File: src/rtl/rf_wb_arbiter.sv
// rf_wb_arbiter: shares the single register-file write port between the
// pipeline writeback stage (always wins) and the mul/div unit. Mul/div
// results that lose are queued in a small in-order buffer and drained when
// the port is free. Later pipeline writes to the same GPR kill queued entries.

// One buffer slot: holds {wreg, wdata, kill} plus a valid bit.
module rf_wb_entry (
  input  logic        clk,
  input  logic        resetn,
  input  logic        push,
  input  logic        pop,
  input  logic        kill_en,
  input  logic [4:0]  kill_reg,
  input  logic [4:0]  in_wreg,
  input  logic [31:0] in_wdata,
  output logic        valid,
  output logic        kill,
  output logic [4:0]  wreg,
  output logic [31:0] wdata
);

  // Push loads a fresh live entry; pop frees it; a younger pipeline write to
  // the same GPR marks the entry dead so it drains without writing.
  always_ff @(posedge clk or negedge resetn) begin
    if (!resetn) begin
      valid <= 1'b0;
      kill  <= 1'b0;
      wreg  <= '0;
      wdata <= '0;
    end else if (push) begin
      valid <= 1'b1;
      kill  <= 1'b0;
      wreg  <= in_wreg;
      wdata <= in_wdata;
    end else if (pop) begin
      valid <= 1'b0;
      kill  <= 1'b0;
    end else if (valid && kill_en && (wreg == kill_reg)) begin
      kill  <= 1'b1;
    end
  end

endmodule

module rf_wb_arbiter #(
  parameter int DEPTH = 2,
  parameter int CNT_W = $clog2(DEPTH) + 1
) (
  input  logic             clk,
  input  logic             resetn,
  input  logic             pipe_wen,
  input  logic [4:0]       pipe_wreg,
  input  logic [31:0]      pipe_wdata,
  input  logic             md_valid,
  input  logic [4:0]       md_wreg,
  input  logic [31:0]      md_wdata,
  output logic             md_ready,
  output logic             rf_wen,
  output logic [4:0]       rf_wreg,
  output logic [31:0]      rf_wdata,
  output logic [31:0]      pend_mask,
  output logic [CNT_W-1:0] buf_count
);

  localparam int PTR_W = $clog2(DEPTH);

  logic [PTR_W-1:0]           head, tail;
  logic [CNT_W-1:0]           count;
  logic [DEPTH-1:0]           e_valid, e_kill;
  logic [DEPTH-1:0][4:0]      e_wreg;
  logic [DEPTH-1:0][31:0]     e_wdata;

  logic pipe_act, head_v, head_kill, accept, md_killed, flow, push, pop;

  assign pipe_act  = pipe_wen && (pipe_wreg != 5'd0);
  assign head_v    = (count != '0);
  assign head_kill = e_kill[head];
  // Ready looks only at registered occupancy, never at a same-cycle pop.
  assign md_ready  = resetn && (count < CNT_W'(DEPTH));
  assign accept    = md_valid && md_ready;
  // The md result is older than a same-cycle pipeline write to its GPR.
  assign md_killed = pipe_act && (md_wreg == pipe_wreg);
  assign flow      = !pipe_act && !head_v && accept && (md_wreg != 5'd0);
  // A killed head always drains; a live head drains only when the pipe is idle.
  assign pop       = head_v && (head_kill || !pipe_act);
  assign push      = accept && (md_wreg != 5'd0) && !flow && !md_killed;
  assign buf_count = count;

  genvar g;
  generate
    for (g = 0; g < DEPTH; g++) begin : g_ent
      rf_wb_entry u_ent (
        .clk      (clk),
        .resetn   (resetn),
        .push     (push && (tail == PTR_W'(g))),
        .pop      (pop && (head == PTR_W'(g))),
        .kill_en  (pipe_act),
        .kill_reg (pipe_wreg),
        .in_wreg  (md_wreg),
        .in_wdata (md_wdata),
        .valid    (e_valid[g]),
        .kill     (e_kill[g]),
        .wreg     (e_wreg[g]),
        .wdata    (e_wdata[g])
      );
    end
  endgenerate

  // Port select in priority order: pipeline, live head, md flow-through.
  always_comb begin
    rf_wen   = 1'b0;
    rf_wreg  = '0;
    rf_wdata = '0;
    if (resetn) begin
      if (pipe_act) begin
        rf_wen   = 1'b1;
        rf_wreg  = pipe_wreg;
        rf_wdata = pipe_wdata;
      end else if (head_v && !head_kill) begin
        rf_wen   = 1'b1;
        rf_wreg  = e_wreg[head];
        rf_wdata = e_wdata[head];
      end else if (flow) begin
        rf_wen   = 1'b1;
        rf_wreg  = md_wreg;
        rf_wdata = md_wdata;
      end
    end
  end

  // Pending-write mask over live queued entries, from registered state only.
  always_comb begin
    pend_mask = '0;
    for (int i = 0; i < DEPTH; i++)
      if (e_valid[i] && !e_kill[i]) pend_mask[e_wreg[i]] = 1'b1;
  end

  // FIFO pointers and occupancy; pointers wrap naturally (DEPTH is 2^n).
  always_ff @(posedge clk or negedge resetn) begin
    if (!resetn) begin
      head  <= '0;
      tail  <= '0;
      count <= '0;
    end else begin
      if (push) tail <= tail + PTR_W'(1);
      if (pop)  head <= head + PTR_W'(1);
      count <= count + CNT_W'(push) - CNT_W'(pop);
    end
  end

endmodule
File: config.mk
export PLATFORM = ihp-sg13g2
export DESIGN_NAME = rf_wb_arbiter
export DESIGN_NICKNAME = d
export VERILOG_FILES = /design/src/rtl/rf_wb_arbiter.sv
export SDC_FILE = /design/constraint.sdc
export NUM_CORES = 1
export LEC_CHECK = 0
export ABC_AREA = 0
export ABC_CLOCK_PERIOD_IN_PS = 1200
export BUFFER_PORTS_ARGS = -buffer_cell sg13g2_buf_2
export CORE_ASPECT_RATIO = 0.5
export CORE_UTILIZATION = 45
export CTS_BUF_LIST = sg13g2_buf_4 sg13g2_buf_8 sg13g2_buf_16
export CTS_CLUSTER_DIAMETER = 50
export CTS_CLUSTER_SIZE = 4
export DETAILED_ROUTE_END_ITERATION = 7
export PLACE_DENSITY = 0.72
export SYNTH_ARGS = -nofsm -noshare
export SYNTH_HDL_FRONTEND = slang
export SYNTH_SLANG_ARGS = --single-unit
File: constraint.sdc
create_clock -name clk -period 1.2 [get_ports clk]
set_input_delay 0.18 -clock clk [delete_from_list [all_inputs] [get_ports clk]]
set_output_delay 0.18 -clock clk [all_outputs]
set_load 0.01 [all_outputs]
File: ihp-sg13g2_excerpts/config.mk
# Some lines of ihp-sg13g2/config.mk
# The design's config.mk overrides what is set with ?=.
export DONT_USE_CELLS += \
sg13g2_lgcp_1 \
sg13g2_sighold \
sg13g2_slgcp_1 \
sg13g2_dfrbp_2
export CORE_MARGIN ?= 17.5
export PLACE_DENSITY ?= 0.65
export MIN_ROUTING_LAYER    ?= Metal2
export MAX_ROUTING_LAYER    ?= Metal5
File: ihp-sg13g2_excerpts/tech.lef
# Some lines of ihp-sg13g2/lef/sg13g2_tech.lef
LAYER Metal2
  TYPE ROUTING ;
  DIRECTION VERTICAL ;
  PITCH 0.48 ;
  WIDTH 0.20 ;
END Metal2
LAYER Metal3
  TYPE ROUTING ;
  DIRECTION HORIZONTAL ;
  PITCH 0.42 ;
  WIDTH 0.20 ;
END Metal3
LAYER Metal4
  TYPE ROUTING ;
  DIRECTION VERTICAL ;
  PITCH 0.48 ;
  WIDTH 0.20 ;
END Metal4
LAYER Metal5
  TYPE ROUTING ;
  DIRECTION HORIZONTAL ;
  PITCH 0.42 ;
  WIDTH 0.20 ;
END Metal5
# Some lines of ihp-sg13g2/lef/sg13g2_stdcell.lef
SITE CoreSite
  CLASS CORE ;
  SIZE 0.48 BY 3.78 ;
END CoreSite
File: ihp-sg13g2_excerpts/setRC.tcl
# Some lines of ihp-sg13g2/setRC.tcl
# kohm/um and pF/um, for estimates until the routed wires are extracted.
set_layer_rc -layer Metal2 -resistance 2.53519E-03 -capacitance 1.69121E-04
set_layer_rc -layer Metal3 -resistance 1.54329E-03 -capacitance 1.82832E-04
set_layer_rc -layer Metal4 -resistance 6.31424E-04 -capacitance 1.66454E-04
set_layer_rc -layer Metal5 -resistance 6.84051E-04 -capacitance 8.57431E-05
set_wire_rc -signal -resistance 2.07259E-03 -capacitance 1.73072E-04
set_wire_rc -clock -resistance 2.48603E-03 -capacitance 1.44812E-04
File: ihp-sg13g2_excerpts/cells.lib
/* Parts of the Liberty data used for synthesis and timing (excerpt, values as in the source).
   Cells: for some kinds of gate, the type with the most total area after synthesis of run 1. Some
   cells of the worst setup path after layout of run 1 are included. Some of that path's arcs have
   their delay table, in full. Where several tables fit an arc's edges, the slowest sets its delay;
   tables that set no delay on this path are left out. The other tables are samples, cut to their
   first index points. Other cells, attributes and tables are omitted. */
/* ihp-sg13g2/lib/sg13g2_stdcell_typ_1p20V_25C.lib */
library (sg13g2_stdcell_typ_1p20V_25C) {
  delay_model : table_lookup;
  capacitive_load_unit (1,pf);
  leakage_power_unit : "1pW";
  time_unit : "1ns";
  voltage_unit : "1V";
  nom_temperature : 25;
  nom_voltage : 1.2;
  operating_conditions (sg13g2_stdcell_typ_1p20V_25C) {
    process : 1;
    temperature : 25;
    voltage : 1.2;
  }
  lu_table_template (TIMING_DELAY_7x7ds1) {
    variable_1 : input_net_transition;
    variable_2 : total_output_net_capacitance;
  }
  power_lut_template (passive_POWER_7x1ds1) {
    variable_1 : input_transition_time;
  }
  cell (sg13g2_a22oi_1) {
    area : 10.8486;
    cell_leakage_power : 138.865;
    pin (Y) {
      direction : "output";
      function : "!((A1*A2)+(B1*B2))";
      max_capacitance : 0.3;
      timing () {
        related_pin : "B2";
        timing_sense : negative_unate;
        timing_type : combinational;
        when : "(A1 * !A2)";
        cell_fall (TIMING_DELAY_7x7ds1) {
          index_1 ("0.0186, 0.0966, 0.174, 0.3294, 0.6408, 1.263, 2.5074");
          index_2 ("0.001, 0.0234, 0.039, 0.0648, 0.108, 0.18, 0.3");
          values ( \
            "0.0346027, 0.128508, 0.192537, 0.297978, 0.474808, 0.768829, 1.25867", \
            "0.0598503, 0.170419, 0.23514, 0.340913, 0.517417, 0.811947, 1.30177", \
            "0.0741788, 0.206527, 0.275347, 0.382694, 0.559502, 0.853616, 1.34394", \
            "0.0935818, 0.263053, 0.343488, 0.461037, 0.642365, 0.936887, 1.42612", \
            "0.1207, 0.346919, 0.449692, 0.590871, 0.795374, 1.10384, 1.59528", \
            "0.156251, 0.466003, 0.601299, 0.786018, 1.0386, 1.39681, 1.92503", \
            "0.202641, 0.623543, 0.812434, 1.06019, 1.39482, 1.84742, 2.47895" \
          );
        }
      }
    }
    pin (A1) {
      direction : "input";
      capacitance : 0.00310361;
    }
    pin (A2) {
      direction : "input";
      capacitance : 0.00309569;
    }
    pin (B1) {
      direction : "input";
      capacitance : 0.00303787;
    }
    pin (B2) {
      direction : "input";
      capacitance : 0.00301539;
    }
  }
  cell (sg13g2_buf_1) {
    area : 7.2576;
    cell_leakage_power : 110.317;
    pin (X) {
      direction : "output";
      function : "A";
      max_capacitance : 0.3;
    }
    pin (A) {
      direction : "input";
      capacitance : 0.00226339;
    }
  }
  cell (sg13g2_dfrbpq_1) {
    area : 48.9888;
    cell_leakage_power : 510.516;
    pin (Q) {
      direction : "output";
      function : "IQ";
      max_capacitance : 0.3;
    }
    pin (CLK) {
      direction : "input";
      capacitance : 0.00276968;
      internal_power () {
        rise_power (passive_POWER_7x1ds1) {
          index_1 ("0.0186, 0.0966, 0.174");
          values ( \
            "0.0110468, 0.0106605, 0.0106869" \
          );
        }
      }
    }
    pin (D) {
      direction : "input";
      capacitance : 0.00141962;
    }
    pin (RESET_B) {
      direction : "input";
      capacitance : 0.00508666;
    }
    ff (IQ,IQN) {
      clear : "RESET_B'";
      clocked_on : "CLK";
      next_state : "D";
    }
  }
  cell (sg13g2_dfrbpq_2) {
    area : 50.8032;
    pin (Q) {
      direction : "output";
      function : "IQ";
      max_capacitance : 0.6;
      timing () {
        related_pin : "CLK";
        timing_sense : non_unate;
        timing_type : rising_edge;
        cell_rise (TIMING_DELAY_7x7ds1) {
          index_1 ("0.0186, 0.0966, 0.174, 0.3294, 0.6408, 1.263, 2.5074");
          index_2 ("0.001, 0.0468, 0.078, 0.1296, 0.216, 0.36, 0.6");
          values ( \
            "0.167479, 0.239245, 0.282804, 0.354412, 0.474129, 0.673521, 1.006", \
            "0.205028, 0.276785, 0.320311, 0.392013, 0.511729, 0.711206, 1.04357", \
            "0.230715, 0.302456, 0.345941, 0.417511, 0.537241, 0.736556, 1.0695", \
            "0.269105, 0.340814, 0.384362, 0.455974, 0.575667, 0.774967, 1.10725", \
            "0.3243, 0.396061, 0.439583, 0.511148, 0.630938, 0.830225, 1.16242", \
            "0.400433, 0.47233, 0.515871, 0.587529, 0.707205, 0.906748, 1.23883", \
            "0.502744, 0.575123, 0.618683, 0.690349, 0.810033, 1.00941, 1.34157" \
          );
        }
      }
    }
    pin (CLK) {
      direction : "input";
      capacitance : 0.00277906;
    }
    pin (D) {
      direction : "input";
      capacitance : 0.00142328;
    }
    pin (RESET_B) {
      direction : "input";
      capacitance : 0.00513072;
    }
    ff (IQ,IQN) {
      clear : "RESET_B'";
      clocked_on : "CLK";
      next_state : "D";
    }
  }
  cell (sg13g2_mux2_1) {
    area : 18.144;
    cell_leakage_power : 246.339;
    pin (X) {
      direction : "output";
      function : "(!S*A0)+(S*A1)";
      max_capacitance : 0.3;
    }
    pin (A0) {
      direction : "input";
      capacitance : 0.00278055;
    }
    pin (A1) {
      direction : "input";
      capacitance : 0.00288461;
    }
    pin (S) {
      direction : "input";
      capacitance : 0.00505031;
    }
  }
  cell (sg13g2_mux2_2) {
    area : 19.9584;
    pin (X) {
      direction : "output";
      function : "(!S*A0)+(S*A1)";
      max_capacitance : 0.6;
      timing () {
        related_pin : "S";
        timing_sense : negative_unate;
        timing_type : combinational;
        when : "(A0 * !A1)";
        cell_fall (TIMING_DELAY_7x7ds1) {
          index_1 ("0.0186, 0.0966, 0.174, 0.3294, 0.6408, 1.263, 2.5074");
          index_2 ("0.001, 0.0468, 0.078, 0.1296, 0.216, 0.36, 0.6");
          values ( \
            "0.15996, 0.238554, 0.27659, 0.335951, 0.43254, 0.592519, 0.858846", \
            "0.193317, 0.272163, 0.310003, 0.369416, 0.466192, 0.626262, 0.892759", \
            "0.214624, 0.293276, 0.331283, 0.390525, 0.48729, 0.647503, 0.913652", \
            "0.245266, 0.323874, 0.36169, 0.42102, 0.517797, 0.677954, 0.944068", \
            "0.28999, 0.36845, 0.406695, 0.465923, 0.56268, 0.722743, 0.98889", \
            "0.352524, 0.431608, 0.469421, 0.528779, 0.62552, 0.785975, 1.05203", \
            "0.437078, 0.517357, 0.555379, 0.61486, 0.71183, 0.872073, 1.13843" \
          );
        }
      }
    }
    pin (A0) {
      direction : "input";
      capacitance : 0.00277208;
    }
    pin (A1) {
      direction : "input";
      capacitance : 0.00287527;
    }
    pin (S) {
      direction : "input";
      capacitance : 0.00504218;
    }
  }
  cell (sg13g2_o21ai_1) {
    area : 9.072;
    cell_leakage_power : 126.64;
    pin (Y) {
      direction : "output";
      function : "!((A1+A2)*B1)";
      max_capacitance : 0.3;
    }
    pin (A1) {
      direction : "input";
      capacitance : 0.00337155;
    }
    pin (A2) {
      direction : "input";
      capacitance : 0.0033406;
    }
    pin (B1) {
      direction : "input";
      capacitance : 0.00320963;
    }
  }
}
---- Word level (Yosys, flattened, before mapping) ----
Index checks and enable logic that the tools add are counted.
operators by class
  $add $sub $neg .......................... 4
  magnitude comparators ................... 6
  bitwise logic cells ..................... 3
  mux-type cells .......................... 34
  reduce and logical (&&, ||, !) cells .... 39
  equal/unequal tests ..................... 3
operator list
  operator                                                           number
  two-way mux 32 bit                                                 8
  OR 32 bit                                                          1
  two-way mux 5 bit                                                  6
  logical AND 1 bit                                                  24
  two-way mux 1 bit                                                  18
  equality test 5 bit                                                3
  less-than comparator 5 x 6 -> 1 bit, second input constant         2
  demux 1 bit (select 5 bit)                                         2
  greater-or-equal comparator 5 x 1 -> 1 bit, second input constant  2
  nonzero test 5 bit                                                 2
  logical NOT 1 bit                                                  7
  nonzero test 2 bit                                                 3
  nonzero test 3 bit                                                 2
  adder 1 bit, second input constant                                 2
  adder 2 x 1 -> 2 bit                                               1
  less-than comparator 1 x 2 -> 1 bit, second input constant         1
  less-than comparator 2 bit, second input constant                  1
  inverter 1 bit                                                     2
  subtractor 2 x 1 -> 2 bit                                          1
  logical OR 1 bit                                                   1
storage, ports and cells
  register bits after elaboration ......... 82
  input port bits ......................... 78
  output and inout port bits .............. 73
  logic and storage cells ................. 100

---- Longest topological paths before layout ----
Gate-level depths: netlist of run 1.
  depth in word-level cells ............... 11
  depth in mapped cells ................... 8
  gate-level depth less buffers ........... 5

---- Cells and area by module ----
A second synthesis of run 1 with hierarchy kept.
second synthesis, totals
  cells, all modules ...................... 517
  area, all modules ....................... 9,239.1 sq um
modules (own cells, without submodules)
  module         area an instance (sq um)  cells each  seq. area each (sq um)  times used
  rf_wb_entry    2,850.4                   94          1,910.6                 2
  rf_wb_arbiter  3,538.2                   329         196.0                   1

---- Least setup slack after synthesis of run 1 ----
No wires, ideal clock.
  kind .................................... input-to-output
  from .................................... in pipe_wreg[4]
  to ...................................... out rf_wdata[18]
  cell stages on the path ................. 8
  path buffers ............................ 4
  setup slack ............................. -0.015 ns
  arrival ................................. 1.035 ns
  data required time ...................... 1.020 ns
  cell sequence ........................... buf_4 -> nor3_2 -> a21o_1 -> buf_2 -> buf_2 -> buf_1 -> o21ai_1 -> a21oi_1
on the way
  cells in the longest elaborated chain, start to end .. 10
ends and longest elaborated chain
  item                            line  RTL
  start, declared                 52    input logic [4:0] pipe_wreg,
  nonzero test 5 bit *            75    assign pipe_act = pipe_wen && (pipe_wreg != 5'd0);
  logical AND 1 bit *             75
  logical NOT 1 bit               83    assign flow = !pipe_act && !head_v && accept && (md_wreg != 5'd0);
  logical AND 1 bit (3 in a row)  83
  two-way mux 32 bit              123   end else if (flow) begin
  two-way mux 32 bit              119   end else if (head_v && !head_kill) begin
  two-way mux 32 bit *            115   if (pipe_act) begin
  two-way mux 32 bit *            114   if (resetn) begin
  end, declared                   60    output logic [31:0] rf_wdata,
Every way passes the cells marked *; elsewhere a longest branch is shown, timed or not.

---- Final worst setup path of run 1 ----
  from .................................... reg head
  to ...................................... out rf_wreg[0]
on the way
  cells in the longest elaborated chain, start to end .. 7
  elaborated cells between the ends (all ways) .. 9
  classes of those cells .................. mux: 7; reduce/logical: 2
ends and longest elaborated chain
  item                                                  line  RTL
  start, declared                                       67    logic [PTR_W-1:0] head, tail;
  start signal, assigned                                146   if (pop) head <= head + PTR_W'(1);
  two-way mux 1 bit (not written as such) (2 in a row)  77    assign head_kill = e_kill[head];
  logical NOT 1 bit                                     119
  logical AND 1 bit                                     119
  two-way mux 5 bit *                                   119
  two-way mux 5 bit *                                   115
  two-way mux 5 bit *                                   114
  end, declared                                         59    output logic [4:0] rf_wreg,
Every way passes the cells marked *; elsewhere a longest branch is shown, timed or not. The select of a mux whose other input is x is not followed.

---- The excerpt's cells in the synthesized netlist of run 1 ----
cells by type
  cell type         number  total area (sq um)
  dfrbpq_1          82      4,017.1
  mux2_1            111     2,014.0
  o21ai_1           64      580.6
  a22oi_1           49      531.6
  buf_1             37      268.5
  other types (28)  193     1,946.9
  total             536     9,358.6

---- Slew, load and delay along the final worst setup path of run 1 ----
With extracted wires. A load is pins plus wire; the timer also models wire resistance, so a delay can differ from the table's value at that load.
start of the path
  kind .................................... reg-to-output
  launch clock arrival .................... 0.2938 ns
arc by arc
  cell type  timing arc  transitions  wire delay to the input (ns)  slew at the input (ns)  fanout  load capacitance (pF)  cell delay (ns)
  dfrbpq_2   CLK->Q      rise->rise   0.0000                        0.0280                  2       0.0182                 0.1988
  mux2_2     S->X        rise->fall   0.0001                        0.0494                  2       0.0194                 0.2046
  nor2_2     B->Y        fall->rise   0.0004                        0.0599                  2       0.0222                 0.1130
  buf_8      A->X        rise->rise   0.0002                        0.1108                  5       0.0571                 0.1200
  buf_8      A->X        rise->rise   0.0001                        0.0434                  3       0.0221                 0.0761
  a22oi_1    B2->Y       rise->fall   0.0004                        0.0252                  1       0.0088                 0.0699
  a21oi_2    A1->Y       fall->rise   0.0001                        0.0790                  1       0.0128                 0.0982
  buf_2      A->X        rise->rise   0.0003                        0.0833                  1       0.0153                 0.1092
at the end point
  arrival ................................. 1.2858 ns
  data required time ...................... 1.0200 ns
  setup slack ............................. -0.2658 ns

==> results of run 1 <==
[report_power, final]
part           internal (mW)  switching [mW]
Clock                   2.03           0.905
Combinational           2.99            2.27
Sequential              5.55           0.620
Total                   10.6            3.79
[kinds of logic after synthesis]
family	count (synthesis)
simple gates	93
mux	111
flops	82
xor+xnor	17
buf+inv	76
compound gates	157
[metrics by stage]
step / area [µm²] / setup WS, ns / total power, mW
after floorplan: 9390 / -0.00294 / 8.99
after global placement: 11400 / -0.249 / 10.4
after detailed placement: 11400 / -0.233 / 10.5
after CTS: 12600 / -0.259 / 14.0
after global routing: 13000 / -0.341 / 15.0
final: 13000 / -0.266 / 14.4
[worst max path at each step]
stage / start / end / cells after the start
finish: head$_DFFE_PN0P_ / rf_wreg[0] / 7
global route: head$_DFFE_PN0P_ / rf_wdata[8] / 7
CTS: head$_DFFE_PN0P_ / rf_wdata[8] / 7
detailed placement: md_wreg[2] / g_ent[1].u_ent.wdata[29]$_DFFE_PN0P_ / 9
global placement: md_valid / g_ent[1].u_ent.wdata[15]$_DFFE_PN0P_ / 8
floorplan: pipe_wreg[1] / g_ent[1].u_ent.wreg[4]$_DFFE_PN0P_ / 8
[layout by cell type (no fill, tap or decap), drive strengths merged]
cell | Yosys | final
or3 | 1 | 1
nand3b | 1 | 1
inv | 20 | 34
xnor2 | 5 | 5
nand2 | 30 | 30
mux2 | 111 | 111
a22oi | 49 | 49
a21oi | 41 | 41
dfrbpq | 82 | 82
and3 | 6 | 6
or2 | 1 | 1
and4 | 1 | 1
buf | 56 | 314
nor4 | 6 | 6
nand2b | 4 | 4
xor2 | 12 | 12
nor2b | 7 | 7
and2 | 5 | 5
or4 | 1 | 1
nand3 | 6 | 6
a21o | 3 | 3
o21ai | 64 | 64
nor2 | 10 | 10
nand4 | 3 | 3
nor3 | 11 | 11
[worst max-delay path, delay by kind of cell, from the launching register on]
family	cells	cell delay [ns]
buffers and inverters	3	0.31
and+or+nand+nor	1	0.11
AOI/OAI and AO/OA	2	0.17
DFF	1	0.20
muxes	1	0.20
[per-layer routing]
metal / track usage (%) / share of wire (%)
Metal4: 0.0268 / 2.3
Metal3: 13.0 / 39
Metal2: 24.0 / 58
Metal5: 0 / 0
[timing repair]
action,in CTS,in global routing
resized for setup,45,51
pin swaps,68,29
setup endpoints to repair,76,143
cloned,0,0
setup buffers,15,11
[final cells by class]
type                    instances  area [µm²]  share of cell area [%]
clock inverters                14        76.2                   0.588
multi-input cells             378        4850                    37.4
repair buffers                297        3140                    24.2
flip-flops and latches         82        4030                    31.1
inverters                      20         111                   0.854
clock buffers                  17         749                    5.78
==> flow_results.xml, run 1 <==
<?xml version="1.0" encoding="UTF-8"?>
<metrics>
  <group name="outcome">
    <metric name="run_status" unit="">complete, but fails checks</metric>
    <metric name="violations_in_the_final_reports" unit="">fanout limit, setup timing</metric>
  </group>
  <group name="sta">
    <metric name="drv_fanout" unit="">1</metric>
    <metric name="timing_max_transition_violations_final" unit="">0</metric>
    <metric name="maxClockFrequency" unit="MHz">682</metric>
    <metric name="final_worst_path_period_share" unit="%">122</metric>
    <metric name="worst_pin_slew" unit="ns">0.227</metric>
    <metric name="whs" unit="ns">0.0912</metric>
    <metric name="finalHoldViolCount" unit="">0</metric>
    <metric name="skew" unit="ns">0.00365</metric>
    <metric name="max_slew_margin" unit="%">91.0</metric>
    <metric name="final.setup.tns" unit="ns">-11.99</metric>
    <metric name="report.final.setup_viol" unit="">70</metric>
    <metric name="grt_setup_unrepaired" unit="">yes</metric>
    <metric name="finalWorstSetupSlack" unit="ns">-0.266</metric>
    <metric name="timing.final.crit_period" unit="ns">1.47</metric>
  </group>
  <group name="critical_path">
    <metric name="critical_path.max_stage_delay" unit="ns">0.20</metric>
    <metric name="r2r_start" unit="">buf_count[1]$_DFF_PN0_</metric>
    <metric name="r2r_cells" unit="">5</metric>
    <metric name="critPathMostFrequentCell" unit="">sg13g2_buf_8</metric>
    <metric name="worstSetupPathType" unit="">reg2out</metric>
    <metric name="timing.critical_path.arrival" unit="ns">1.29</metric>
    <metric name="critPathRequiredTime" unit="ns">1.02</metric>
    <metric name="cell_by_cell_listing_of_the_critical_path" unit="">mux2_2 &gt; nor2_2 &gt; buf_8 &gt; buf_8 &gt; a22oi_1 &gt; a21oi_2 &gt; buf_2</metric>
    <metric name="critPathMaxFanout" unit="">5</metric>
    <metric name="timing.reg2reg.setup_slack" unit="ns">0.05</metric>
    <metric name="critPathSlowestCell" unit="">sg13g2_dfrbpq_2</metric>
    <metric name="reg2reg_to" unit="">g_ent[0].u_ent.wdata[14]$_DFFE_PN0P_</metric>
    <metric name="worstSetupStartpointType" unit="">register</metric>
    <metric name="endpoint_kind" unit="">primary output</metric>
  </group>
  <group name="grt">
    <metric name="grt_pass1_vias" unit="">5180</metric>
    <metric name="grt.overflow.total" unit="">0</metric>
    <metric name="antenna_violations_before_repair" unit="">0</metric>
    <metric name="grt_pass1_wl" unit="µm">34700</metric>
    <metric name="grt_start_max_net_pins" unit="">17</metric>
    <metric name="global_route.usage.total" unit="%">8.95</metric>
  </group>
  <group name="synthesis">
    <metric name="synth_top_area_share" unit="%">42.9</metric>
    <metric name="yosys.cell_types.count" unit="">33</metric>
    <metric name="ys_seq_elements" unit="">82</metric>
    <metric name="synthMuxAreaShare" unit="%">21.5</metric>
    <metric name="post_synth_inst_count" unit="">536</metric>
    <metric name="synth_nets" unit="">614</metric>
    <metric name="yosys.area_share.xor_xnor" unit="%">2.64</metric>
    <metric name="average_cell_area_after_synthesis" unit="µm²">17.5</metric>
    <metric name="synth-compound-area-share" unit="%">16.3</metric>
    <metric name="synth_most_common_cell" unit="">sg13g2_mux2_1</metric>
    <metric name="synth-seq-area-share" unit="%">42.9</metric>
    <metric name="synthTopCellsByArea" unit="">sg13g2_dfrbpq_1 (43%), sg13g2_mux2_1 (22%), sg13g2_o21ai_1 (6.2%), sg13g2_a22oi_1 (5.7%), sg13g2_a21oi_1 (3.9%)</metric>
    <metric name="largest_family_of_logic_cells_by_synthesized_area" unit="">multiplexers</metric>
    <metric name="postSynth.topFlopCell" unit="">sg13g2_dfrbpq_1</metric>
    <metric name="synth_top_area_cell" unit="">sg13g2_dfrbpq_1</metric>
    <metric name="synth-simple-area-share" unit="%">9.23</metric>
    <metric name="yosys_warnings" unit="">1</metric>
    <metric name="area_of_the_mapped_netlist" unit="mm²">0.00936</metric>
    <metric name="synth.top_cells.by_count" unit="">sg13g2_mux2_1 (111), sg13g2_dfrbpq_1 (82), sg13g2_o21ai_1 (64), sg13g2_a22oi_1 (49), sg13g2_a21oi_1 (40)</metric>
  </group>
  <group name="cells_and_area">
    <metric name="max_flop_register" unit="">g_ent.u_ent.wdata</metric>
    <metric name="flow.area_growth_from_synthesis" unit="%">38.5</metric>
    <metric name="layoutNonFillerInstCount" unit="">808</metric>
    <metric name="final_util" unit="%">64.8</metric>
    <metric name="reg_top3" unit="">g_ent.u_ent.wdata (64), g_ent.u_ent.wreg (10)</metric>
    <metric name="number_of_flip_flops_in_the_largest_register" unit="">64</metric>
    <metric name="n_antenna_cell" unit="">0</metric>
    <metric name="fill_cells" unit="">966</metric>
    <metric name="layout.nets" unit="">874</metric>
    <metric name="final_layout_size_suffix_gt1_share" unit="%">36.8</metric>
  </group>
  <group name="floorplanning">
    <metric name="top_level_ports" unit="">151</metric>
    <metric name="core-area" unit="mm²">0.0200</metric>
    <metric name="floorplan.rows" unit="">26</metric>
    <metric name="dieWidth" unit="µm">239</metric>
    <metric name="tap-cell-count" unit="">0</metric>
    <metric name="design.die.area" unit="mm²">0.0327</metric>
    <metric name="start_util" unit="%">46.8</metric>
    <metric name="die_h" unit="µm">137</metric>
  </group>
  <group name="placement">
    <metric name="dp_hpwl" unit="µm">17200</metric>
    <metric name="place_congestion" unit="">0.513</metric>
    <metric name="io_buffer_count" unit="">150</metric>
    <metric name="place_inst" unit="">752</metric>
  </group>
  <group name="cts">
    <metric name="clock_sink_count" unit="">82</metric>
    <metric name="tritoncts.num_buffers" unit="">17</metric>
    <metric name="tritoncts" unit="">built</metric>
    <metric name="ctsHoldBuffers" unit="">0</metric>
    <metric name="max-clock-path-buffers" unit="">2</metric>
    <metric name="cts_root_buffer" unit="">sg13g2_buf_8</metric>
    <metric name="clock_latency" unit="ns">0.29</metric>
    <metric name="cts.reportedPaths.clkPinSlew" unit="ns">0.03</metric>
    <metric name="cts.htree.levels" unit="">4</metric>
  </group>
  <group name="routing">
    <metric name="wire_length_after_detailed_routing" unit="µm">22700</metric>
    <metric name="routed-wl-metal3" unit="µm">8920</metric>
    <metric name="drt_first_pass_iters" unit="">4</metric>
    <metric name="final_antenna_net_count" unit="">0</metric>
    <metric name="metal4WireLength" unit="µm">513</metric>
    <metric name="route.detailed.wl_per_inst" unit="µm">28.1</metric>
    <metric name="first_iter_violations" unit="">349</metric>
    <metric name="drcViolationCount" unit="">0</metric>
    <metric name="routed-via-count" unit="">4973</metric>
    <metric name="metal2Wirelength" unit="µm">13300</metric>
    <metric name="vias_per_cell" unit="">6.15</metric>
  </group>
  <group name="flow_run">
    <metric name="cap_viol_max_count" unit="">0</metric>
  </group>
  <group name="pwr">
    <metric name="power.leakage" unit="nW">554</metric>
    <metric name="cellPowerDensity" unit="mW/mm²">1110</metric>
    <metric name="power.ir.vdd_worst" unit="mV">33.3</metric>
  </group>
  <group name="hold_path">
    <metric name="hold_path_depth" unit="">2</metric>
    <metric name="hold_path.class" unit="">in2reg</metric>
    <metric name="hold-path-endpoint" unit="">g_ent[1].u_ent.wdata[24]$_DFFE_PN0P_</metric>
    <metric name="hold_path.startpoint" unit="">md_wdata[24]</metric>
  </group>
</metrics>
No activity file was read; power rests on OpenSTA's default activity.
==> run 2: changes to the inputs <==
--- a/config.mk
+++ b/config.mk
@@ -6,7 +6,7 @@
 export NUM_CORES = 1
 export LEC_CHECK = 0
 export ABC_AREA = 0
-export ABC_CLOCK_PERIOD_IN_PS = 1200
+export ABC_CLOCK_PERIOD_IN_PS = 1800
 export BUFFER_PORTS_ARGS = -buffer_cell sg13g2_buf_2
 export CORE_ASPECT_RATIO = 0.5
 export CORE_UTILIZATION = 45
@@ -14,7 +14,8 @@
 export CTS_CLUSTER_DIAMETER = 50
 export CTS_CLUSTER_SIZE = 4
 export DETAILED_ROUTE_END_ITERATION = 7
-export PLACE_DENSITY = 0.72
+export PLACE_DENSITY = 0.69
+export SKIP_CTS_REPAIR_TIMING = 1
 export SYNTH_ARGS = -nofsm -noshare
 export SYNTH_HDL_FRONTEND = slang
 export SYNTH_SLANG_ARGS = --single-unit
==> constraint.sdc (replaced) <==
create_clock -name clk -period 1.8 [get_ports clk]
set_input_delay 0.27 -clock clk [delete_from_list [all_inputs] [get_ports clk]]
set_output_delay 0.27 -clock clk [all_outputs]
set_load 0.01 [all_outputs]
==> run 2 against run 1 <==
Net effect: the run ends with fanout limit unresolved; count of clock-buffer cells in the layout did not move; utilization is 6.7 points lower; cell count fell by 8.2%; sequential share of layout area is 3.4 points higher; die area unchanged; wire length down 7.8%; total power is 39% lower; setup slack gained 0.35 ns; largest cell class unchanged; highest routed layer unchanged.
==> flow_results.xml, run 2 (synthesis results as in run 1) <==
<?xml version="1.0" encoding="UTF-8"?>
<metrics>
  <group name="cells_and_area">
    <metric name="layout.nets" unit="">808</metric>
    <metric name="n_antenna_cell" unit="">0</metric>
    <metric name="post-route-cell-area" unit="mm²">0.0116</metric>
    <metric name="fill_cells" unit="">1089</metric>
    <metric name="layoutNonFillerInstCount" unit="">742</metric>
    <metric name="max_flop_register" unit="">g_ent.u_ent.wdata</metric>
    <metric name="ff_latch_area" unit="mm²">0.00402</metric>
    <metric name="reg_top3" unit="">g_ent.u_ent.wdata (64), g_ent.u_ent.wreg (10)</metric>
    <metric name="mostFrequentLayoutCells" unit="">sg13g2_buf_2 (172), sg13g2_mux2_1 (111), sg13g2_dfrbpq_1 (82), sg13g2_o21ai_1 (64), sg13g2_buf_1 (56)</metric>
    <metric name="flow.area_growth_from_synthesis" unit="%">24.2</metric>
    <metric name="number_of_flip_flops_in_the_largest_register" unit="">64</metric>
    <metric name="multiInputGateArea" unit="mm²">0.00466</metric>
    <metric name="most_frequent_standard_cell_in_the_layout_excluding_fill_and_tap_cells" unit="">sg13g2_buf_2</metric>
    <metric name="final_layout_size_suffix_gt1_share" unit="%">26.8</metric>
  </group>
  <group name="critical_path">
    <metric name="timing.critical_path.arrival" unit="ns">1.44</metric>
    <metric name="timing.reg2reg.setup_slack" unit="ns">0.52</metric>
    <metric name="worstSetupPathType" unit="">reg2out</metric>
    <metric name="r2r_start" unit="">buf_count[1]$_DFF_PN0_</metric>
    <metric name="critPathMaxFanout" unit="">8</metric>
    <metric name="endpoint_kind" unit="">primary output</metric>
    <metric name="worstSetupStartpointType" unit="">register</metric>
    <metric name="crit_start" unit="">head$_DFFE_PN0P_</metric>
    <metric name="critPathRequiredTime" unit="ns">1.53</metric>
  </group>
  <group name="routing">
    <metric name="route.detailed.wl_per_inst" unit="µm">28.2</metric>
    <metric name="final_antenna_net_count" unit="">0</metric>
    <metric name="drcViolationCount" unit="">0</metric>
    <metric name="vias_per_cell" unit="">6.23</metric>
    <metric name="first_iter_violations" unit="">341</metric>
    <metric name="drt_first_pass_iters" unit="">4</metric>
    <metric name="routed-via-count" unit="">4619</metric>
    <metric name="wire_length_after_detailed_routing" unit="µm">20900</metric>
  </group>
  <group name="cts">
    <metric name="clock_latency" unit="ns">0.29</metric>
    <metric name="cts_root_buffer" unit="">sg13g2_buf_8</metric>
    <metric name="tritoncts.num_buffers" unit="">17</metric>
    <metric name="max-clock-path-buffers" unit="">2</metric>
    <metric name="cts.reportedPaths.clkPinSlew" unit="ns">0.03</metric>
    <metric name="tritoncts" unit="">built</metric>
    <metric name="clock_sink_count" unit="">82</metric>
    <metric name="cts.htree.levels" unit="">4</metric>
  </group>
  <group name="floorplanning">
    <metric name="design.die.area" unit="mm²">0.0327</metric>
    <metric name="dieWidth" unit="µm">239</metric>
    <metric name="tap-cell-count" unit="">0</metric>
    <metric name="core-area" unit="mm²">0.0200</metric>
    <metric name="die_h" unit="µm">137</metric>
    <metric name="floorplan.rows" unit="">26</metric>
    <metric name="top_level_ports" unit="">151</metric>
    <metric name="start_util" unit="%">46.8</metric>
  </group>
  <group name="sta">
    <metric name="timing_max_transition_violations_final" unit="">0</metric>
    <metric name="timing.final.crit_period" unit="ns">1.71</metric>
    <metric name="worst_pin_slew" unit="ns">0.365</metric>
    <metric name="maxClockFrequency" unit="MHz">584</metric>
    <metric name="final_worst_path_period_share" unit="%">95.1</metric>
    <metric name="drv_fanout" unit="">1</metric>
    <metric name="max_slew_margin" unit="%">85.4</metric>
    <metric name="finalHoldViolCount" unit="">0</metric>
    <metric name="grt_setup_unrepaired" unit="">no</metric>
    <metric name="report.final.setup_viol" unit="">0</metric>
    <metric name="skew" unit="ns">0.00326</metric>
  </group>
  <group name="pwr">
    <metric name="internal-power" unit="mW">6.48</metric>
    <metric name="power.share.clock" unit="%">22.3</metric>
    <metric name="power.ir.vdd_worst" unit="mV">7.54</metric>
    <metric name="p_switching" unit="mW">2.28</metric>
    <metric name="power.leakage" unit="nW">599</metric>
    <metric name="comb_power_share" unit="%">31.4</metric>
    <metric name="sequential_fraction_of_design_power" unit="%">46.4</metric>
    <metric name="cellPowerDensity" unit="mW/mm²">754</metric>
    <metric name="power.switching_fraction" unit="%">26.0</metric>
  </group>
  <group name="placement">
    <metric name="place_inst" unit="">710</metric>
    <metric name="dpl-instance-area" unit="mm²">0.0108</metric>
    <metric name="dp_hpwl" unit="µm">16800</metric>
    <metric name="place_congestion" unit="">0.502</metric>
    <metric name="io_buffer_count" unit="">150</metric>
  </group>
  <group name="outcome">
    <metric name="run_status" unit="">complete, but fails checks</metric>
    <metric name="violations_in_the_final_reports" unit="">fanout limit</metric>
  </group>
  <group name="grt">
    <metric name="grt_start_max_net_pins" unit="">17</metric>
    <metric name="grt_pass1_wl" unit="µm">33000</metric>
    <metric name="antenna_violations_before_repair" unit="">0</metric>
    <metric name="grt.overflow.total" unit="">0</metric>
    <metric name="grt_pass1_vias" unit="">4879</metric>
    <metric name="global_route.usage.total" unit="%">8.53</metric>
  </group>
  <group name="hold_path">
    <metric name="hold_path.class" unit="">in2reg</metric>
    <metric name="hold_path.startpoint" unit="">md_wdata[7]</metric>
  </group>
  <group name="flow_run">
    <metric name="cap_viol_max_count" unit="">0</metric>
  </group>
</metrics>
## run 2: layout make-up
cell class              instances  area share [%]
clock buffers                  17            6.44
clock inverters                14           0.655
inverters                      20           0.936
multi-input cells             378            40.1
flip-flops and latches         82            34.5
repair buffers                231            17.4
## run 2: routing by layer
metal | track usage [%] | vias to the layer above | wire length [µm]
Metal1 | - | 2394 | -
Metal2 | 23.4 | 2130 | 12200
Metal3 | 12.1 | 95 | 8290
Metal4 | 0 | 0 | 478
Metal5 | 0 | - | 0
## run 2: final timing paths
check	to	depth (start not counted)
setup reg to reg	g_ent[0].u_ent.wdata[11]$_DFFE_PN0P_	5
hold reg to reg	g_ent[0].u_ent.wdata[29]$_DFFE_PN0P_	1
max in group asynchronous	g_ent[1].u_ent.wdata[27]$_DFFE_PN0P_	5
setup / recovery	rf_wdata[16]	7
hold / removal	g_ent[0].u_ent.wdata[7]$_DFFE_PN0P_	2
min in group asynchronous	g_ent[1].u_ent.wdata[3]$_DFFE_PN0P_	1
## run 2: metrics by stage
stage	utilization [%]	hold WS, ns	total power [mW]	setup TNS (ns)	setup slack, ns
6_report	58.1	0.183	8.76	0	0.0889
3_5_place_dp	53.9	0.310	6.80	0	0.180
2_1_floorplan	-	0.287	5.99	0	0.405
3_3_place_gp	53.9	0.308	6.74	0	0.206
4_1_cts	58.0	0.160	8.79	-0.462	-0.0581
5_1_grt	58.1	0.155	9.23	0	0.00639
## run 2: critical path, cell delays in order (launching register included)
cell             delay (ns)
sg13g2_dfrbpq_1        0.22
sg13g2_mux2_1          0.20
sg13g2_nor2_1          0.09
sg13g2_buf_2           0.15
sg13g2_buf_2           0.16
sg13g2_a22oi_1         0.08
sg13g2_a21oi_1         0.11
sg13g2_buf_2           0.12
## run 2: power groups by stage
stage          sequential (mW)  combinational (mW)  clock, mW
2_1_floorplan             3.89                2.10          0
6_report                  4.06                2.75       1.95
4_1_cts                   4.07                2.73       1.98
3_5_place_dp              4.09                2.71          0
5_1_grt                   4.16                3.01       2.06
3_3_place_gp              4.07                2.67          0
==> run 3: changes to the inputs <==
--- a/config.mk
+++ b/config.mk
@@ -5,16 +5,14 @@
 export SDC_FILE = /design/constraint.sdc
 export NUM_CORES = 1
 export LEC_CHECK = 0
-export ABC_AREA = 0
 export ABC_CLOCK_PERIOD_IN_PS = 1800
 export BUFFER_PORTS_ARGS = -buffer_cell sg13g2_buf_2
-export CORE_ASPECT_RATIO = 0.5
 export CORE_UTILIZATION = 45
 export CTS_BUF_LIST = sg13g2_buf_4 sg13g2_buf_8 sg13g2_buf_16
 export CTS_CLUSTER_DIAMETER = 50
 export CTS_CLUSTER_SIZE = 4
 export DETAILED_ROUTE_END_ITERATION = 7
-export PLACE_DENSITY = 0.69
+export PLACE_DENSITY = 0.7
 export SKIP_CTS_REPAIR_TIMING = 1
 export SYNTH_ARGS = -nofsm -noshare
 export SYNTH_HDL_FRONTEND = slang
==> run 3 against run 2 <==
Net effect: the run still ends with fanout limit unresolved; register-to-register slack got worse by 0.02 ns; utilization shrank 0.14 points; flip-flop and latch count unchanged; critical path type is now in2out; largest power group unchanged.
==> flow_results.xml, run 3 (synthesis results as in run 1) <==
<?xml version="1.0" encoding="UTF-8"?>
<metrics>
  <group name="cells_and_area">
    <metric name="multiInputGateArea" unit="mm²">0.00467</metric>
    <metric name="ff_latch_area" unit="mm²">0.00402</metric>
    <metric name="final_layout_size_suffix_gt1_share" unit="%">27.4</metric>
    <metric name="fill_cells" unit="">1075</metric>
    <metric name="post-route-cell-area" unit="mm²">0.0116</metric>
    <metric name="number_of_flip_flops_in_the_largest_register" unit="">64</metric>
    <metric name="layout.nets" unit="">806</metric>
    <metric name="mostFrequentLayoutCells" unit="">sg13g2_buf_2 (169), sg13g2_mux2_1 (111), sg13g2_dfrbpq_1 (81), sg13g2_o21ai_1 (64), sg13g2_buf_1 (54)</metric>
    <metric name="reg_top3" unit="">g_ent.u_ent.wdata (64), g_ent.u_ent.wreg (10)</metric>
    <metric name="max_flop_register" unit="">g_ent.u_ent.wdata</metric>
    <metric name="most_frequent_standard_cell_in_the_layout_excluding_fill_and_tap_cells" unit="">sg13g2_buf_2</metric>
    <metric name="n_antenna_cell" unit="">0</metric>
    <metric name="layoutNonFillerInstCount" unit="">740</metric>
    <metric name="flow.area_growth_from_synthesis" unit="%">24.4</metric>
  </group>
  <group name="routing">
    <metric name="drcViolationCount" unit="">0</metric>
    <metric name="metal2Wirelength" unit="µm">12000</metric>
    <metric name="wire_length_after_detailed_routing" unit="µm">22000</metric>
    <metric name="drt_first_pass_iters" unit="">4</metric>
    <metric name="routed-via-count" unit="">4764</metric>
    <metric name="metal4WireLength" unit="µm">673</metric>
    <metric name="routed-wl-metal3" unit="µm">9350</metric>
    <metric name="final_antenna_net_count" unit="">0</metric>
    <metric name="vias_per_cell" unit="">6.44</metric>
    <metric name="route.detailed.wl_per_inst" unit="µm">29.8</metric>
    <metric name="top_layer_used" unit="">Metal5</metric>
    <metric name="first_iter_violations" unit="">239</metric>
  </group>
  <group name="hold_path">
    <metric name="hold_path_depth" unit="">2</metric>
    <metric name="hold_path.class" unit="">in2reg</metric>
    <metric name="hold-path-endpoint" unit="">g_ent[0].u_ent.wdata[29]$_DFFE_PN0P_</metric>
    <metric name="hold_path.startpoint" unit="">md_wdata[29]</metric>
  </group>
  <group name="cts">
    <metric name="cts.htree.levels" unit="">4</metric>
    <metric name="clock_sink_count" unit="">82</metric>
    <metric name="tritoncts.num_buffers" unit="">17</metric>
    <metric name="clock_latency" unit="ns">0.30</metric>
    <metric name="max-clock-path-buffers" unit="">2</metric>
    <metric name="tritoncts" unit="">built</metric>
    <metric name="cts_root_buffer" unit="">sg13g2_buf_8</metric>
    <metric name="cts.reportedPaths.clkPinSlew" unit="ns">0.03</metric>
  </group>
  <group name="floorplanning">
    <metric name="floorplan.rows" unit="">37</metric>
    <metric name="core-area" unit="mm²">0.0201</metric>
    <metric name="top_level_ports" unit="">151</metric>
    <metric name="die_h" unit="µm">179</metric>
    <metric name="design.die.area" unit="mm²">0.0321</metric>
    <metric name="start_util" unit="%">46.6</metric>
    <metric name="dieWidth" unit="µm">179</metric>
    <metric name="tap-cell-count" unit="">0</metric>
  </group>
  <group name="pwr">
    <metric name="total_power" unit="mW">8.84</metric>
    <metric name="power.ir.vdd_worst" unit="mV">7.07</metric>
    <metric name="power.leakage" unit="nW">611</metric>
    <metric name="cellPowerDensity" unit="mW/mm²">760</metric>
  </group>
  <group name="sta">
    <metric name="worst_pin_slew" unit="ns">0.373</metric>
    <metric name="maxClockFrequency" unit="MHz">596</metric>
    <metric name="skew" unit="ns">0.0109</metric>
    <metric name="timing.final.crit_period" unit="ns">1.68</metric>
    <metric name="final_worst_path_period_share" unit="%">93.1</metric>
    <metric name="report.final.setup_viol" unit="">0</metric>
    <metric name="max_slew_margin" unit="%">85.1</metric>
    <metric name="finalHoldViolCount" unit="">0</metric>
    <metric name="timing_max_transition_violations_final" unit="">0</metric>
    <metric name="finalWorstSetupSlack" unit="ns">0.123</metric>
    <metric name="final.setup.tns" unit="ns">0</metric>
    <metric name="drv_fanout" unit="">1</metric>
  </group>
  <group name="placement">
    <metric name="io_buffer_count" unit="">150</metric>
    <metric name="place_worst_setup_slack" unit="ns">0.109</metric>
    <metric name="dpl-instance-area" unit="mm²">0.0107</metric>
    <metric name="place_congestion" unit="">0.573</metric>
    <metric name="place_inst" unit="">704</metric>
    <metric name="dp_hpwl" unit="µm">17500</metric>
  </group>
  <group name="flow_run">
    <metric name="cap_viol_max_count" unit="">0</metric>
  </group>
  <group name="critical_path">
    <metric name="timing.reg2reg.setup_slack" unit="ns">0.50</metric>
    <metric name="r2r_start" unit="">buf_count[1]$_DFF_PN0_</metric>
    <metric name="critPathRequiredTime" unit="ns">1.53</metric>
    <metric name="endpoint_kind" unit="">primary output</metric>
    <metric name="r2r_cells" unit="">5</metric>
    <metric name="reg2reg_to" unit="">g_ent[1].u_ent.wdata[25]$_DFFE_PN0P_</metric>
    <metric name="worstSetupStartpointType" unit="">primary input</metric>
    <metric name="critPathMaxFanout" unit="">8</metric>
    <metric name="worstSetupPathType" unit="">in2out</metric>
    <metric name="timing.critical_path.arrival" unit="ns">1.41</metric>
  </group>
  <group name="grt">
    <metric name="antenna_violations_before_repair" unit="">0</metric>
    <metric name="grt_pass1_wl" unit="µm">33700</metric>
    <metric name="global_route.usage.total" unit="%">9.03</metric>
    <metric name="grt_start_max_net_pins" unit="">17</metric>
    <metric name="grt_pass1_vias" unit="">4838</metric>
    <metric name="grt.overflow.total" unit="">0</metric>
  </group>
  <group name="outcome">
    <metric name="run_status" unit="">complete, but fails checks</metric>
    <metric name="violations_in_the_final_reports" unit="">fanout limit</metric>
  </group>
</metrics>
==> run 3: where the power goes <==
| group | internal (mW) | switching, mW |
|---|---|---|
| registers | 3.69 | 0.403 |
| logic | 1.46 | 1.33 |
| clock network | 1.35 | 0.609 |
==> run 3: cell type report <==
type                    instances  area share (%)
clock buffers                  17            6.44
repair buffers                229            17.4
multi-input cells             378            40.1
clock inverters                14           0.655
inverters                      20           0.935
flip-flops and latches         82            34.5
==> run 3: how the worst max path moves through the flow <==
stage	start	end	slack, ns	depth (start not counted)
after floorplan	pipe_wreg[4]	rf_wdata[18]	0.41	8
after global placement	md_wreg[1]	rf_wdata[6]	0.17	9
after detailed placement	md_wreg[2]	rf_wdata[6]	0.11	9
after CTS	head$_DFFE_PN0P_	rf_wdata[6]	-0.14	7
after global routing	buf_count[1]$_DFF_PN0_	rf_wdata[9]	-0.009	7
final	resetn	rf_wdata[20]	0.12	8
==> run 3: worst max-delay path: stages <==
cell and delay (ns):
sg13g2_buf_2 0.12, sg13g2_buf_1 0.19, sg13g2_buf_1 0.17, sg13g2_buf_1 0.20, sg13g2_buf_1 0.21, sg13g2_o21ai_1 0.08, sg13g2_a21oi_1 0.07, sg13g2_buf_2 0.10
==> run 3: per-stage QoR <==
| stage | util [%] | hold slack [ns] |
|---|---|---|
| after floorplan | - | 0.287 |
| after CTS | 57.7 | 0.162 |
| after global placement | 53.5 | 0.303 |
| final | 58.0 | 0.181 |
| after global routing | 58.0 | 0.149 |
| after detailed placement | 53.5 | 0.309 |
==> run 3: layer usage <==
layer | GRT usage, % | vias to the layer above
Metal5 | 0 | -
Metal4 | 0.112 | 2
Metal3 | 13.8 | 131
Metal2 | 23.2 | 2239
Metal1 | - | 2392
